**src/rtl/alu_mc.sv**
```systemverilog
// Multi-cycle RISC-V ALU. Single-cycle ops finish one edge after start; MUL,
// DIVU and REMU iterate one bit per clock over WIDTH edges and then pulse done.
module alu_mc #(
  parameter int WIDTH = 32,
  parameter int SHW   = 5
) (
  input  logic             clk,
  input  logic             rst,
  input  logic             start,
  input  logic [3:0]       alu_control,
  input  logic [WIDTH-1:0] src1,
  input  logic [WIDTH-1:0] src2,
  output logic             busy,
  output logic             done,
  output logic [WIDTH-1:0] alu_ans,
  output logic             zero
);

  localparam int CW = SHW + 1;

  localparam logic [3:0] OP_ADD  = 4'd0;
  localparam logic [3:0] OP_SUB  = 4'd1;
  localparam logic [3:0] OP_AND  = 4'd2;
  localparam logic [3:0] OP_OR   = 4'd3;
  localparam logic [3:0] OP_XOR  = 4'd4;
  localparam logic [3:0] OP_SLT  = 4'd5;
  localparam logic [3:0] OP_SLTU = 4'd6;
  localparam logic [3:0] OP_SLL  = 4'd7;
  localparam logic [3:0] OP_SRL  = 4'd8;
  localparam logic [3:0] OP_SRA  = 4'd9;
  localparam logic [3:0] OP_MUL  = 4'd10;
  localparam logic [3:0] OP_DIVU = 4'd11;
  localparam logic [3:0] OP_REMU = 4'd12;

  typedef enum logic {IDLE, RUN} state_e;

  state_e           state_q, state_d;
  logic [CW-1:0]    cnt_q, cnt_d;
  logic [3:0]       op_q, op_d;
  logic [WIDTH-1:0] a_q, a_d;      // MUL: shifted multiplicand; DIV: dividend in, quotient out
  logic [WIDTH-1:0] b_q, b_d;      // MUL: shifted multiplier;   DIV: divisor
  logic [WIDTH-1:0] acc_q, acc_d;  // MUL: partial product;      DIV: partial remainder
  logic             busy_d, done_d, zero_d;
  logic [WIDTH-1:0] ans_d;

  logic [SHW-1:0]   shamt;
  logic [WIDTH-1:0] sc_res;
  logic             is_multi;
  logic [WIDTH-1:0] mul_acc;
  logic [WIDTH:0]   rem_sh;
  logic [WIDTH:0]   rem_diff;
  logic [WIDTH-1:0] run_res;

  assign shamt    = src2[SHW-1:0];
  assign is_multi = alu_control inside {OP_MUL, OP_DIVU, OP_REMU};

  always_comb begin
    sc_res = '0;
    case (alu_control)
      OP_ADD:  sc_res = src1 + src2;
      OP_SUB:  sc_res = src1 - src2;
      OP_AND:  sc_res = src1 & src2;
      OP_OR:   sc_res = src1 | src2;
      OP_XOR:  sc_res = src1 ^ src2;
      OP_SLT:  sc_res = {{(WIDTH-1){1'b0}}, $signed(src1) < $signed(src2)};
      OP_SLTU: sc_res = {{(WIDTH-1){1'b0}}, src1 < src2};
      OP_SLL:  sc_res = src1 << shamt;
      OP_SRL:  sc_res = src1 >> shamt;
      OP_SRA:  sc_res = $unsigned($signed(src1) >>> shamt);
      default: sc_res = '0;
    endcase
  end

  // One iteration of each multi-cycle algorithm; a division by zero naturally
  // yields an all-ones quotient and a remainder equal to the dividend.
  assign mul_acc  = acc_q + (b_q[0] ? a_q : '0);
  assign rem_sh   = {acc_q, a_q[WIDTH-1]};
  assign rem_diff = rem_sh - {1'b0, b_q};

  always_comb begin
    // NOTE: every output of this block gets a default first, so no path can infer a latch.
    state_d = state_q;
    cnt_d   = cnt_q;
    op_d    = op_q;
    a_d     = a_q;
    b_d     = b_q;
    acc_d   = acc_q;
    busy_d  = busy;
    done_d  = 1'b0;
    ans_d   = alu_ans;
    zero_d  = zero;
    run_res = '0;
    case (state_q)
      IDLE: begin
        if (start) begin
          if (is_multi) begin
            op_d    = alu_control;
            a_d     = src1;
            b_d     = src2;
            acc_d   = '0;
            cnt_d   = CW'(WIDTH);
            busy_d  = 1'b1;
            state_d = RUN;
          end else begin
            ans_d  = sc_res;
            zero_d = (sc_res == '0);
            done_d = 1'b1;
          end
        end
      end
      RUN: begin
        cnt_d = cnt_q - CW'(1);
        if (op_q == OP_MUL) begin
          acc_d   = mul_acc;
          a_d     = a_q << 1;
          b_d     = b_q >> 1;
          run_res = mul_acc;
        end else begin
          acc_d   = rem_diff[WIDTH] ? rem_sh[WIDTH-1:0] : rem_diff[WIDTH-1:0];
          a_d     = {a_q[WIDTH-2:0], ~rem_diff[WIDTH]};
          run_res = (op_q == OP_DIVU) ? a_d : acc_d;
        end
        if (cnt_q == CW'(1)) begin
          ans_d   = run_res;
          zero_d  = (run_res == '0);
          done_d  = 1'b1;
          busy_d  = 1'b0;
          state_d = IDLE;
        end
      end
      default: state_d = IDLE;
    endcase
  end

  always_ff @(posedge clk or posedge rst) begin
    if (rst) begin
      state_q <= IDLE;
      cnt_q   <= '0;
      op_q    <= '0;
      a_q     <= '0;
      b_q     <= '0;
      acc_q   <= '0;
      busy    <= 1'b0;
      done    <= 1'b0;
      alu_ans <= '0;
      zero    <= 1'b0;
    end else begin
      // NOTE: non-blocking assignments so every register samples pre-edge values.
      state_q <= state_d;
      cnt_q   <= cnt_d;
      op_q    <= op_d;
      a_q     <= a_d;
      b_q     <= b_d;
      acc_q   <= acc_d;
      busy    <= busy_d;
      done    <= done_d;
      alu_ans <= ans_d;
      zero    <= zero_d;
    end
  end

endmodule

```
**config.mk**
```make
export PLATFORM = ihp-sg13g2
export DESIGN_NAME = alu_mc
export DESIGN_NICKNAME = d
export VERILOG_FILES = /design/src/rtl/alu_mc.sv
export SDC_FILE = /design/constraint.sdc
export NUM_CORES = 1
export LEC_CHECK = 0
export ABC_CLOCK_PERIOD_IN_PS = 4100
export BUFFER_PORTS_ARGS = -buffer_cell sg13g2_buf_1
export CAP_MARGIN = 20
export CORE_ASPECT_RATIO = 0.75
export CORE_MARGIN = 24
export CORE_UTILIZATION = 65
export DETAILED_ROUTE_END_ITERATION = 8
export PLACE_DENSITY_LB_ADDON = 0.15
export SYNTH_ARGS = -nofsm -noshare
export SYNTH_HDL_FRONTEND = slang
export SYNTH_SLANG_ARGS = --single-unit
```
**constraint.sdc**
```tcl
create_clock -name clk -period 4.1 [get_ports clk]
set_clock_uncertainty 0.2 [all_clocks]
set_input_delay 0.205 -clock clk [delete_from_list [all_inputs] [get_ports clk]]
set_output_delay 0.205 -clock clk [all_outputs]
set_load 0.1 [all_outputs]
```
# [Yosys cells after proc, flatten, opt, wreduce, memory -nomap -nowiden]
# Index checks and enable logic that the tools add are counted.
[word_totals] reg_bits=142 romBits=0 latchBits=0 in_bits=71 wordCells=95 n_memories=0 ram_bits=0
[classes] multipliers=0 n_shift=3 div=0 order_cmp=2 n_bitwise=5 addsub=5 reduce_logical=9 mux=41 eq_ne=20
[op_table] op="$mux 32" count=16
[op_table] op="$pmux 32 s10" count=1
[op_table] op="$pmux 32 s2" count=4
[op_table] op="$add 32x32->32" count=2
[op_table] op="$logic_not 32->1" count=2
[op_table] op="$lt 32x32->1" count=2
[op_table] op="$sub 33x32->33" count=1
[op_table] op="$and 32x32->32" count=1
[op_table] op="$or 32x32->32" count=1
[op_table] op="$shl 32x5->32" count=1
[op_table] op="$shr 32x5->32" count=1
[op_table] op="$sshr 32x5->32" count=1
[op_table] op="$sub 32x32->32" count=1
[op_table] op="$xor 32x32->32" count=1
[op_table] op="$eq 4x4->1 const B" count=7
[op_table] op="$eq 4x3->1 const B" count=4
[op_table] op="$mux 1" count=13
[op_table] op="$mux 6" count=2
[op_table] op="$pmux 6 s2" count=1
[op_table] op="$reduce_and 3->1" count=4
[op_table] op="$eq 4x2->1 const B" count=2
[op_table] op="$pmux 1 s2" count=4
[op_table] op="$eq 6x1->1 const B" count=1
[op_table] op="$ne 2x2->1 const B" count=3
[op_table] op="7 further kinds" count=9

# [Longest topological paths before layout]
# Gate-level depths: netlist of the first run.
[depth] ltp_word=8 ltp_mapped=25 depth_no_buf=17

# [Worst setup path before layout of the first run]
# OpenSTA, ideal clock, no wires.
[synth_timing] kind="input port to flip-flop" startpoint="in src2[0]" endpoint="reg zero" t_required_ns=3.783 slack_ns=0.953 stages=19 arrival_time_ns=2.829 cell_sequence="buf_2 buf_2 buf_2 buf_2 mux4_1 mux4_1 a221oi_1 a21oi_1 nor3_1 nand4_1 or4_1 nor3_1 nand3b_1 or4_1 or4_1 nor4_1 nand4_1 nor4_1 a21o_1"
[synth_via] elab_chain_cells=6 elab_cells_between_ends=15 cone_classes="add/sub (2); order compare (2); shift (3); mux (4); bitwise (3); reduce/logical (1)"
[synth_rtl] item="start, declared" line_no="12" rtl="input logic [WIDTH-1:0] src2,"
[synth_rtl] item="$sub 32x32->32, or another cell as far along" line_no="61" rtl="OP_SUB: sc_res = src1 - src2;"
[synth_rtl] item="$pmux 32 s10 *" line_no="59" rtl="case (alu_control)"
[synth_rtl] item="$logic_not 32->1 *" line_no="106" rtl="zero_d = (sc_res == '0);"
[synth_rtl] item="$mux 1 *" line_no="96" rtl="if (is_multi) begin"
[synth_rtl] item="$mux 1 *" line_no="95" rtl="if (start) begin"
[synth_rtl] item="$pmux 1 s2 *" line_no="93" rtl="case (state_q)"
[synth_rtl] item="end signal, assigned" line_no="158" rtl="zero <= zero_d;"
[synth_rtl] item="end, declared" line_no="16" rtl="output logic zero"
# Every way passes the cells marked *; elsewhere a longest branch is shown, timed or not. The select of a mux whose other input is x is not followed.
# A chain may end at the register's enable or synchronous reset.

# [Worst setup path after layout of the first run]
[layout_timing] startpoint="reg b_q[12]" endpoint="reg zero"
[layout_via] elab_chain_cells=8 elab_cells_between_ends=9 cone_classes="add/sub (1); mux (6); bitwise (1); reduce/logical (1)"
[layout_rtl] item="start, declared" line_no="41" rtl="logic [WIDTH-1:0] b_q, b_d;"
[layout_rtl] item="start signal, assigned" line_no="141" rtl="b_q <= '0;"
[layout_rtl] item="start signal, assigned" line_no="153" rtl="b_q <= b_d;"
[layout_rtl] item="$sub 33x32->33 *" line_no="78" rtl="assign rem_diff = rem_sh - {1'b0, b_q};"
[layout_rtl] item="$mux 32 or $not 1->1 (tied branches)" line_no="119, 120"
[layout_rtl] item="$mux 32 *" line_no="121" rtl="run_res = (op_q == OP_DIVU) ? a_d : acc_d;"
[layout_rtl] item="$mux 32 *" line_no="113" rtl="if (op_q == OP_MUL) begin"
[layout_rtl] item="$mux 32 *" line_no="93"
[layout_rtl] item="$logic_not 32->1 *" line_no="125" rtl="zero_d = (run_res == '0);"
[layout_rtl] item="$mux 1 *" line_no="123" rtl="if (cnt_q == CW'(1)) begin"
[layout_rtl] item="$pmux 1 s2 *" line_no="93"
# Marks and branches as above.

==> results by group, run 1 <==
Power
  • Leakage: ~1300 nW
  • PwrDens: 340.5 mW/mm²
  • IR drop worst, VDD: between 10 and 15 mV
  • Power, Total: between 10 and 15 mW

CTS
  • Clk sink count: ~140
  • Clock transition at path regs: around 0.020 ns
  • TritonCTS clock tree: built
  • Root Buffer: buf_16
  • CTS Buf Count: 49
  • Maximum clock path buffer count: 3
  • Insertion delay to the later sink of the worst-skew pair: ~0.30 ns
  • H-tree depth: 5

Layout
  • Final Instance Area: approximately 0.041 mm²
  • Share of cells above drive strength 1: 0.02682
  • Final #Nets: roughly 3500
  • Antenna diodes: 0
  • P&R area growth vs syn: 6.709%

Floorplanning
  • Die area: 0.08561 mm²
  • N_taps: 0
  • Die Span Y: between 200 and 300 µm
  • Core area: about 0.059 mm²
  • Die X: between 300 and 400 µm
  • Io pins: 106
  • FP Rows: 55
  • Initial core utilization: 0.6616

Detailed routing
  • DRC Markers: 0
  • Final wirelength: around 120000 µm
  • Metal3 wire length: approximately 56000 µm
  • Pre-antenna DRT Iters: 7
  • Detail Route Antenna Nets: 0
  • Initial DRC Count: approximately 3100
  • DR WL Metal4: 11360 µm
  • WL Metal2: 45970 µm
  • Via density: 7.506
  • Avg WL per Cell: between 30 and 40 µm
  • Via Count: 26030

Synthesis
  • Synth cell types: 36
  • Yosys warnings: 1
  • Seq/Total Area, Yosys: 0.1795
  • Cell area after synthesis: around 0.039 mm²
  • Register bit total from synthesis: 142
  • Syn Area/Cell: around 12 µm²
  • Post-synthesis net count: about 3400
  • Synth Instances: ~3300

Timing
  • Final Hold Fails: 0
  • Relative slew slack: 0.7589
  • Setup slack after layout: 0.1222 ns
  • Max-slew violations: 0
  • Tcrit/Tclk final: 0.9702
  • Tmin final: 3.978 ns
  • Fmax: 251.4 MHz
  • Least-Margin Pin Slew: slightly above 0.6 ns
  • Final setup viols: 0
  • Max-fanout violation count: 1
  • Sum Neg Setup Slack: 0 ns

Critical path
  • Flop2flop setup slack: about 0.12 ns
  • Worst Path Required: 4.07 ns
  • Critical Path Start Type: flop
  • Reg2reg start: b_q[12]
  • Critical path origin: b_q[12]
  • WP data arrival: around 4.0 ns
  • Worst setup EP type: flop
  • CP Max Fanout: 8
  • Crit Path Category: flop to flop

Run
  • Max Cap Viol: 0

Global route
  • First-pass GRT wire length: approximately 180000 µm
  • Total Routing Usage GR: 0.1747
  • Initial antenna violation count: 0
  • Largest net degree at the start of global routing: 17
  • Gr ovfl total: 0
  • Vias in the first global route: between 20000 and 25000

Place
  • Placed inst area: just under 0.04 mm²
  • Port bufs: between 100 and 150
  • Post-Place Worst Slack: -0.002285 ns
  • Final HPWL DP: between 90000 and 100000 µm
  • Final GP Congestion: 0.7298

Worst hold path
  • Worst hold path class: input pin to flop
  • Worst hold start: src2[19]

Run status
  • Status: finished with violations
  • Failing checks: fanout limit
[where the power goes]
group	switching (mW)	total [mW]	internal, mW
sequential	0.455	3.27	2.82
combinational	5.43	8.41	2.99
clock	0.655	2.40	1.74
total	6.54	14.1	7.54
[metrics by stage]
stage / std cells / util / hold WS [ns]
2_1_floorplan: 3333 / - / 0.06252
3_3_place_gp: 3397 / 0.6646 / 0.07254
3_5_place_dp: 3397 / 0.6646 / 0.07658
4_1_cts: 3462 / 0.7043 / 0.005549
5_1_grt: 3468 / 0.7060 / 0.02957
6_report: 3468 / 0.7060 / 0.04549
[critical path, cell delays in order (launching register included)]
cell	delay (ns)
dfrbpq_1	0.25
nor2b_1	0.09
nor4_1	0.24
o21ai_1	0.23
a221oi_1	0.21
buf_1	0.14
a21oi_2	0.09
a221oi_1	0.18
buf_2	0.15
nand2b_2	0.11
nand2_2	0.09
a21oi_2	0.12
a221oi_1	0.16
nor3_2	0.24
buf_8	0.14
buf_1	0.16
and4_1	0.19
or4_1	0.11
nand4_1	0.26
nor4_2	0.20
a21o_1	0.19
a21o_1	0.09
[layout make-up]
type	count	area, µm²
clock inverters	14	76.20
flip-flops and latches	142	6956
repair buffers	510	3765
clock buffers	49	2223
fillers	3032	17220
inverters	155	843.7
multi-input cells	2598	27490
[cells by family (layout without fill, tap and decap cells)]
| family | count (synthesis) | count (layout) | synth area share |
|---|---|---|---|
| multiplexers | 201 | 201 | 0.1188 |
| buffers and inverters | 593 | 728 | 0.1120 |
| AND/OR/NAND/NOR | 1267 | 1267 | 0.2784 |
| XOR/XNOR | 180 | 180 | 0.06742 |
| AO/OA/AOI/OAI | 950 | 950 | 0.2438 |
| flip-flops | 142 | 142 | 0.1795 |
[registers in the layout (all words and copies together) (netlist names)]
register and count:
zero 1, done 1, state_q 1, b_q 32, busy 1, a_q 32
op_q 4, acc_q 32, alu_ans 32, cnt_q 6
[timing repair]
item / CTS / global route
gates resized for setup: 0 / 4
pin swaps: 0 / 4
setup endpoints to repair: 1 / 2
setup buffers: 1 / 6
hold buffers: 1 / 0
hold endpoints to repair: 1 / 0
[per-layer routing]
| metal | share of wire | vias to the layer above | global-route usage |
|---|---|---|---|
| Metal1 | - | 11880 | - |
| Metal2 | 0.39 | 11990 | 0.3631 |
| Metal3 | 0.47 | 1902 | 0.3043 |
| Metal4 | 0.096 | 264 | 0.01398 |
| Metal5 | 0.041 | - | 0.02077 |
[cell usage in the layout, fill, tap and decap left out, types with 21 or more instances in the layout]
cell type	n
and2_1	64
nand2_1	407
a221oi_1	75
xor2_1	45
xnor2_1	135
buf_1	487
nor3_1	85
buf_2	21
a21o_1	56
o21ai_1	406
nor2_1	290
dfrbpq_1	142
a21oi_1	303
mux2_1	153
nor4_1	32
nand3_1	104
mux4_1	48
or2_1	28
inv_1	169
nand4_1	30
nand2b_1	72
nor2b_1	62
buf_16	49
a22oi_1	104
[cells in the mapped netlist (all sizes together)]
library cell	count	area, µm²
nor3	88	820.1
or3	17	215.9
nor4	41	511.7
nor2	290	2105
or4	16	232.2
a221oi	75	1089
a21o	56	711.2
inv	155	843.7
buf	438	3498
mux4	48	1829
and4	10	145.2
a22oi	104	1128
nand4	30	326.6
nor2b	62	562.5
xor2	45	653.2
nand2b	74	682.2
dfrbpq	142	6956
xnor2	135	1960
and3	17	215.9
nand2	408	2965
or2	28	254.0
o21ai	406	3683
and2	64	580.6
nand3	104	943.5
mux2	153	2776
nand3b	18	228.6
a21oi	309	2836
[worst paths after layout]
path,cells past startpoint,to
setup / recovery,21,zero
hold / removal,3,b_q[19]
setup reg to reg,21,zero
hold reg to reg,2,alu_ans[24]
max in group asynchronous,7,alu_ans[8]
min in group asynchronous,2,op_q[3]
(Power assumes the default switching activity.)
==> inputs of run 2 (changes only) <==
--- a/config.mk
+++ b/config.mk
@@ -10,7 +10,8 @@
 export CAP_MARGIN = 20
 export CORE_ASPECT_RATIO = 0.75
 export CORE_MARGIN = 24
-export CORE_UTILIZATION = 65
+export CORE_UTILIZATION = 66
+export CTS_BUF_LIST = sg13g2_buf_4
 export DETAILED_ROUTE_END_ITERATION = 8
 export PLACE_DENSITY_LB_ADDON = 0.15
 export SYNTH_ARGS = -nofsm -noshare
==> results by group, run 2 (synthesized netlist as in run 1, its figures left out) <==
Critical path
  • Reg2Reg Depth: 20 (-4.8%)
  • Worst Path Required: 4.19 ns (+0.12 ns)
  • Crit Path Category: flop to flop
  • CP Max Fanout: 8 (unchanged)
  • Worst setup EP type: flop
  • Critical Path Max Stage Delay: 0.34 ns (+0.08 ns)
  • Crit-path slowest cell: nand4_1
  • WP data arrival: 4.07 ns (+0.12 ns)
  • CP cell instances: inv_1 -> a221oi_1 -> nor3_2 -> a221oi_1 -> a21oi_2 -> a221oi_1 -> buf_2 -> nand2b_2 -> nand2_2 -> a21oi_2 -> a221oi_1 -> buf_1 -> nor3_2 -> buf_1 -> and4_1 -> or4_1 -> nand4_1 -> nor4_2 -> a21o_1 -> a21o_1
  • Most used cell, CP: a221oi_1
  • Reg2reg start: b_q[2]
  • Flop2flop setup slack: 0.13 ns (about the same)
  • Critical Path Start Type: flop
  • Critical R2R Capture: zero

Worst hold path
  • Worst hold path stage count: 4 (+1)
  • Worst hold start: src2[21]
  • Hold worst-path end: b_q[21]
  • Worst hold path class: input pin to flop

Timing
  • Final Hold Fails: 0 (unchanged)
  • Relative slew slack: 0.7250 (-0.03391)
  • Final setup viols: 0 (unchanged)
  • Hold slack: 0.03243 ns (-0.01306 ns)
  • Sum Neg Setup Slack: 0 ns (unchanged)
  • Max-fanout violation count: 1 (unchanged)
  • Max-slew violations: 0 (unchanged)
  • Tmin final: 3.974 ns (-0.004158 ns)
  • Tcrit/Tclk final: 0.9692 (-0.001014)
  • Least-Margin Pin Slew: 0.6895 ns (+0.08502 ns)
  • Fmax: 251.7 MHz (+0.10%)

Run status
  • Status: finished with violations
  • Failing checks: fanout limit

Detailed routing
  • DR WL Metal4: 12000 µm (+5.7%)
  • Pre-antenna DRT Iters: 5 (-2)
  • Via density: 7.426 (-1.1%)
  • Detail Route Antenna Nets: 0 (unchanged)
  • WL Metal2: 44910 µm (-2.3%)
  • DRC Markers: 0 (unchanged)
  • Avg WL per Cell: 33.40 µm (-1.8%)
  • Via Count: 25880 (-0.58%)
  • Initial DRC Count: 2887 (-5.6%)
  • Final wirelength: 116400 µm (-1.3%)
  • Metal3 wire length: 56810 µm (+2.0%)

Power
  • Reg power frac: 0.263 (+0.031)
  • Internal Power: 6.236 mW (-17%)
  • Combinational group share of total power: 0.668 (+0.071)
  • Power, Total: 12.51 mW (-11%)
  • Net Sw Power: 6.277 mW (-4.0%)
  • Switching portion of total power: 0.5016 (+0.03737)
  • IR drop worst, VDD: 14.84 mV (+9.1%)
  • Leakage: 1236 nW (-4.3%)
  • PwrDens: 312.1 mW/mm² (-8.4%)
  • Clock network power share: 0.069 (-0.101)

Layout
  • Antenna diodes: 0 (unchanged)
  • Share of cells above drive strength 1: 0.02611 (-0.0007047)
  • Final core occ: 0.7032 (-0.002798)
  • Final Instance Area: 0.04010 mm² (-3.0%)
  • Fillcell total: 2977 (-1.8%)
  • Most common cell after layout, fill and taps aside: buf_1
  • Commonest cells after routing, fill and taps aside: 491 x buf_1, 407 x nand2_1, 406 x o21ai_1
  • Final #Nets: 3544 (+0.48%)
  • P&R area growth vs syn: 3.464%

Floorplanning
  • Die Span Y: 257.9 µm (-0.62%)
  • Initial core utilization: 0.6796 (+0.01804)
  • Io pins: 106 (unchanged)
  • Die X: 327.8 µm (-0.65%)
  • Core area: 0.05702 mm² (-2.7%)
  • Die area: 0.08453 mm² (-1.3%)
  • N_taps: 0 (unchanged)
  • FP Rows: 54 (-1.8%)

CTS
  • CTS Buf Count: 49 (unchanged)
  • Maximum clock path buffer count: 3 (unchanged)
  • Insertion delay to the later sink of the worst-skew pair: 0.43 ns (+0.13 ns)
  • Clock transition at path regs: 0.04 ns (+0.02 ns)
  • Root Buffer: buf_4
  • H-tree depth: 5 (unchanged)
  • TritonCTS clock tree: built
  • Clk sink count: 142 (unchanged)

Run
  • Max Cap Viol: 0 (unchanged)

Place
  • Placed inst area: 0.03896 mm² (about the same)
  • Final HPWL DP: 95940 µm (-1.5%)
  • Port bufs: 105 (unchanged)
  • Final GP Congestion: 0.7167 (-1.8%)

Global route
  • Total Routing Usage GR: 0.1753 (+0.0006531)
  • Largest net degree at the start of global routing: 17 (unchanged)
  • Vias in the first global route: 24380 (-1.3%)
  • Gr ovfl total: 0 (unchanged)
  • Initial antenna violation count: 0 (unchanged)
  • First-pass GRT wire length: 172900 µm (-1.5%)
[run 2: per-stage QoR]
| stage | cells | setup WS, ns |
|---|---|---|
| after global placement | 3399 | 0.1693 |
| after detailed placement | 3399 | 0.07905 |
| after CTS | 3475 | 0.07251 |
| final | 3485 | 0.1264 |
| after floorplan | 3333 | 0.9535 |
| after global routing | 3485 | -0.004523 |
[run 2: worst max-delay path, delay by kind of cell, from the launching register on]
family | cells | cell delay, ns
DFF | 1 | 0.22
and+or+nand+nor | 8 | 1.43
AOI/OAI and AO/OA | 8 | 1.39
buffers and inverters | 4 | 0.60
[run 2: worst max-delay path by stage]
stage / startpoint / endpoint / slack [ns]
floorplan: src2[0] / zero / 0.95
global placement: src2[0] / zero / 0.17
detailed placement: src2[0] / zero / 0.08
CTS: b_q[0] / zero / 0.07
global route: b_q[7] / zero / -0.005
finish: b_q[2] / zero / 0.13
[run 2: area by class of cell]
cell class | instances | area [µm²] | share of cell area
multi-input cells | 2598 | 27480 | 0.6853
flip-flops and latches | 142 | 6956 | 0.1735
repair buffers | 527 | 4032 | 0.1005
inverters | 155 | 843.7 | 0.02104
clock buffers | 49 | 711.2 | 0.01774
clock inverters | 14 | 76.20 | 0.001900
[run 2: repair_timing]
item / 4_1_cts / 5_1_grt
endpoints found under the setup margin: 0 / 2
endpoints found under the hold margin: 15 / 1
resized for setup: 0 / 2
hold buffers: 13 / 1
setup buffers: 0 / 9
[run 2: layer usage]
metal,global-route usage,vias to the layer above,share of wire
Metal5,0.008861,-,0.023
Metal2,0.3694,11860,0.39
Metal3,0.3130,1918,0.49
Metal4,0.01532,187,0.10
Metal1,-,11910,-
[run 2: power by group through the flow]
| stage | clock network (mW) | registers (mW) | logic, mW |
|---|---|---|---|
| after floorplan | 0 | 3.47 | 5.97 |
| after global placement | 0 | 3.26 | 7.78 |
| after detailed placement | 0 | 3.28 | 7.98 |
| after CTS | 0.862 | 3.27 | 8.04 |
| after global routing | 0.935 | 3.33 | 8.95 |
| final | 0.865 | 3.29 | 8.36 |
==> inputs of run 3 (changes only) <==
--- a/config.mk
+++ b/config.mk
@@ -5,7 +5,7 @@
 export SDC_FILE = /design/constraint.sdc
 export NUM_CORES = 1
 export LEC_CHECK = 0
-export ABC_CLOCK_PERIOD_IN_PS = 4100
+export ABC_CLOCK_PERIOD_IN_PS = 4200
 export BUFFER_PORTS_ARGS = -buffer_cell sg13g2_buf_1
 export CAP_MARGIN = 20
 export CORE_ASPECT_RATIO = 0.75
==> constraint.sdc (replaced) <==
create_clock -name clk -period 4.2 [get_ports clk]
set_clock_uncertainty 0.2 [all_clocks]
set_input_delay 0.21 -clock clk [delete_from_list [all_inputs] [get_ports clk]]
set_output_delay 0.21 -clock clk [all_outputs]
set_load 0.1 [all_outputs]
==> results by group, run 3 (synthesized netlist as in run 1, its figures left out) <==
Run status
  • Status: finished with violations
  • Failing checks: fanout limit

Worst hold path
  • Worst hold path class: input pin to flop

CTS
  • TritonCTS clock tree: built
  • Clk sink count: 142 (unchanged)
  • Maximum clock path buffer count: 3 (unchanged)
  • Clock transition at path regs: 0.04 ns (about the same)
  • Insertion delay to the later sink of the worst-skew pair: 0.43 ns (about the same)
  • CTS Buf Count: 49 (unchanged)
  • H-tree depth: 5 (unchanged)
  • Root Buffer: buf_4

Detailed routing
  • Initial DRC Count: 2752 (-4.7%)
  • Detail Route Antenna Nets: 0 (unchanged)
  • Metal3 wire length: 56470 µm (-0.60%)
  • Via Count: 26100 (+0.85%)
  • DRC Markers: 0 (unchanged)
  • WL Metal2: 45850 µm (+2.1%)
  • Avg WL per Cell: 34.27 µm (+2.6%)
  • Via density: 7.528 (+1.4%)
  • Pre-antenna DRT Iters: 5 (unchanged)
  • DR WL Metal4: 11740 µm (-2.2%)
  • Final wirelength: 118800 µm (+2.1%)

Timing
  • Relative slew slack: 0.7528 (+0.02772)
  • Sum Neg Setup Slack: 0 ns (unchanged)
  • Final Hold Fails: 0 (unchanged)
  • Max-fanout violation count: 1 (unchanged)
  • Tcrit/Tclk final: 0.9839 (+0.01476)
  • Max-slew violations: 0 (unchanged)
  • Least-Margin Pin Slew: 0.6200 ns (-0.06951 ns)
  • Fmax: 242.0 MHz (-3.8%)
  • Tmin final: 4.132 ns (+0.1589 ns)
  • Final setup viols: 0 (unchanged)

Critical path
  • Crit Path Category: flop to flop
  • Buffers and inverters on the worst path: 2 (-2)
  • Delay-heaviest family, CP: simple AND/OR/NAND/NOR gates
  • Most used cell, CP: a21o_1
  • Worst Path Required: 4.30 ns (+0.11 ns)
  • Crit-path slowest cell: nor4_2
  • Critical Path Start Type: flop
  • Flop2flop setup slack: 0.07 ns (-0.06 ns)
  • CP Max Fanout: 8 (unchanged)
  • Critical Path Max Stage Delay: 0.32 ns (-0.02 ns)
  • WP data arrival: 4.23 ns (+0.16 ns)
  • CP cell instances: nor2b_1 -> nor4_1 -> o21ai_1 -> a221oi_1 -> a21oi_2 -> a221oi_1 -> buf_2 -> nor2_1 -> or4_1 -> a22oi_1 -> a21o_1 -> or3_1 -> buf_1 -> mux2_1 -> nor4_2 -> nand4_1 -> nor4_2 -> a21o_1 -> a21o_1
  • Worst setup EP type: flop

Floorplanning
  • FP Rows: 54 (unchanged)
  • N_taps: 0 (unchanged)
  • Io pins: 106 (unchanged)
  • Die Span Y: 257.9 µm (unchanged)
  • Initial core utilization: 0.6796 (unchanged)
  • Die X: 327.8 µm (unchanged)
  • Core area: 0.05702 mm² (unchanged)
  • Die area: 0.08453 mm² (unchanged)

Global route
  • Initial antenna violation count: 0 (unchanged)
  • Vias in the first global route: 24660 (+1.2%)
  • Gr ovfl total: 0 (unchanged)
  • Total Routing Usage GR: 0.1796 (+0.004261)
  • Largest net degree at the start of global routing: 17 (unchanged)
  • First-pass GRT wire length: 176700 µm (+2.2%)

Layout
  • Most common cell after layout, fill and taps aside: buf_1
  • Final #Nets: 3526 (-0.51%)
  • Final core occ: 0.7009 (-0.002291)
  • Fillcell total: 2949 (-0.94%)
  • Commonest cells after routing, fill and taps aside: 474 x buf_1, 407 x nand2_1, 406 x o21ai_1
  • Antenna diodes: 0 (unchanged)
  • Final Instance Area: 0.03997 mm² (-0.33%)
  • Register area: 0.006956 mm² (unchanged)
  • Share of cells above drive strength 1: 0.02567 (-0.0004413)
  • P&R area growth vs syn: 3.127%
  • Multi-input gate area: 0.02749 mm² (about the same)

Power
  • Leakage: 1250 nW (+1.2%)
  • IR drop worst, VDD: 12.63 mV (-15%)
  • PwrDens: 306.1 mW/mm² (-1.9%)

Place
  • Final HPWL DP: 98660 µm (+2.8%)
  • Final GP Congestion: 0.7242 (+1.0%)
  • Port bufs: 105 (unchanged)
  • Placed inst area: 0.03881 mm² (-0.40%)

Run
  • Max Cap Viol: 0 (unchanged)
run 3: tightest hold or removal path, delay by kind of cell:
family                 cells  cell delay, ns
AOI/OAI and AO/OA          2            0.16
buffers and inverters      2            0.24
run 3: repair_timing:
item / 4_1_cts / 5_1_grt
setup endpoints to repair: 1 / 1
hold endpoints to repair: 17 / 1
setup buffers: 1 / 8
gates resized for setup: 1 / 2
pin swaps: 1 / 3
hold buffers: 15 / 1
run 3: worst paths after layout:
| path | start | endpoint | cells after the start |
|---|---|---|---|
| max | b_q[12] | zero | 19 |
| min | src2[20] | b_q[20] | 4 |
| max reg2reg | b_q[12] | zero | 19 |
| min reg2reg | alu_ans[2] | alu_ans[2] | 2 |
| max in group asynchronous | rst | a_q[8] | 6 |
| min in group asynchronous | rst | acc_q[30] | 3 |
run 3: per-layer routing:
metal,GRT usage,share of wire,vias up
Metal1,-,-,11870
Metal2,0.3780,0.39,12110
Metal3,0.3071,0.48,1894
Metal4,0.01705,0.099,227
Metal5,0.02197,0.040,-
run 3: where the power goes:
group	total, mW	internal [mW]	switching (mW)
clock network	0.851	0.437	0.414
logic	8.16	2.89	5.28
registers	3.22	2.74	0.477
run 3: layout make-up:
type	count	area share
multi-input cells	2598	0.6878
flip-flops and latches	142	0.1741
repair buffers	509	0.09733
inverters	155	0.02111
clock buffers	49	0.01780
clock inverters	14	0.001907
run 3: metrics by stage:
step | std cells | setup slack, ns | hold WS (ns) | power [mW]
6_report | 3467 | 0.06750 | 0.03432 | 12.24
5_1_grt | 3467 | -0.003012 | 0.02629 | 12.88
4_1_cts | 3458 | 0.1144 | 0.001447 | 11.89
3_5_place_dp | 3379 | -0.1183 | 0.07499 | 11.01
3_3_place_gp | 3379 | 0.02971 | 0.07312 | 10.77
2_1_floorplan | 3333 | 1.048 | 0.06252 | 9.209
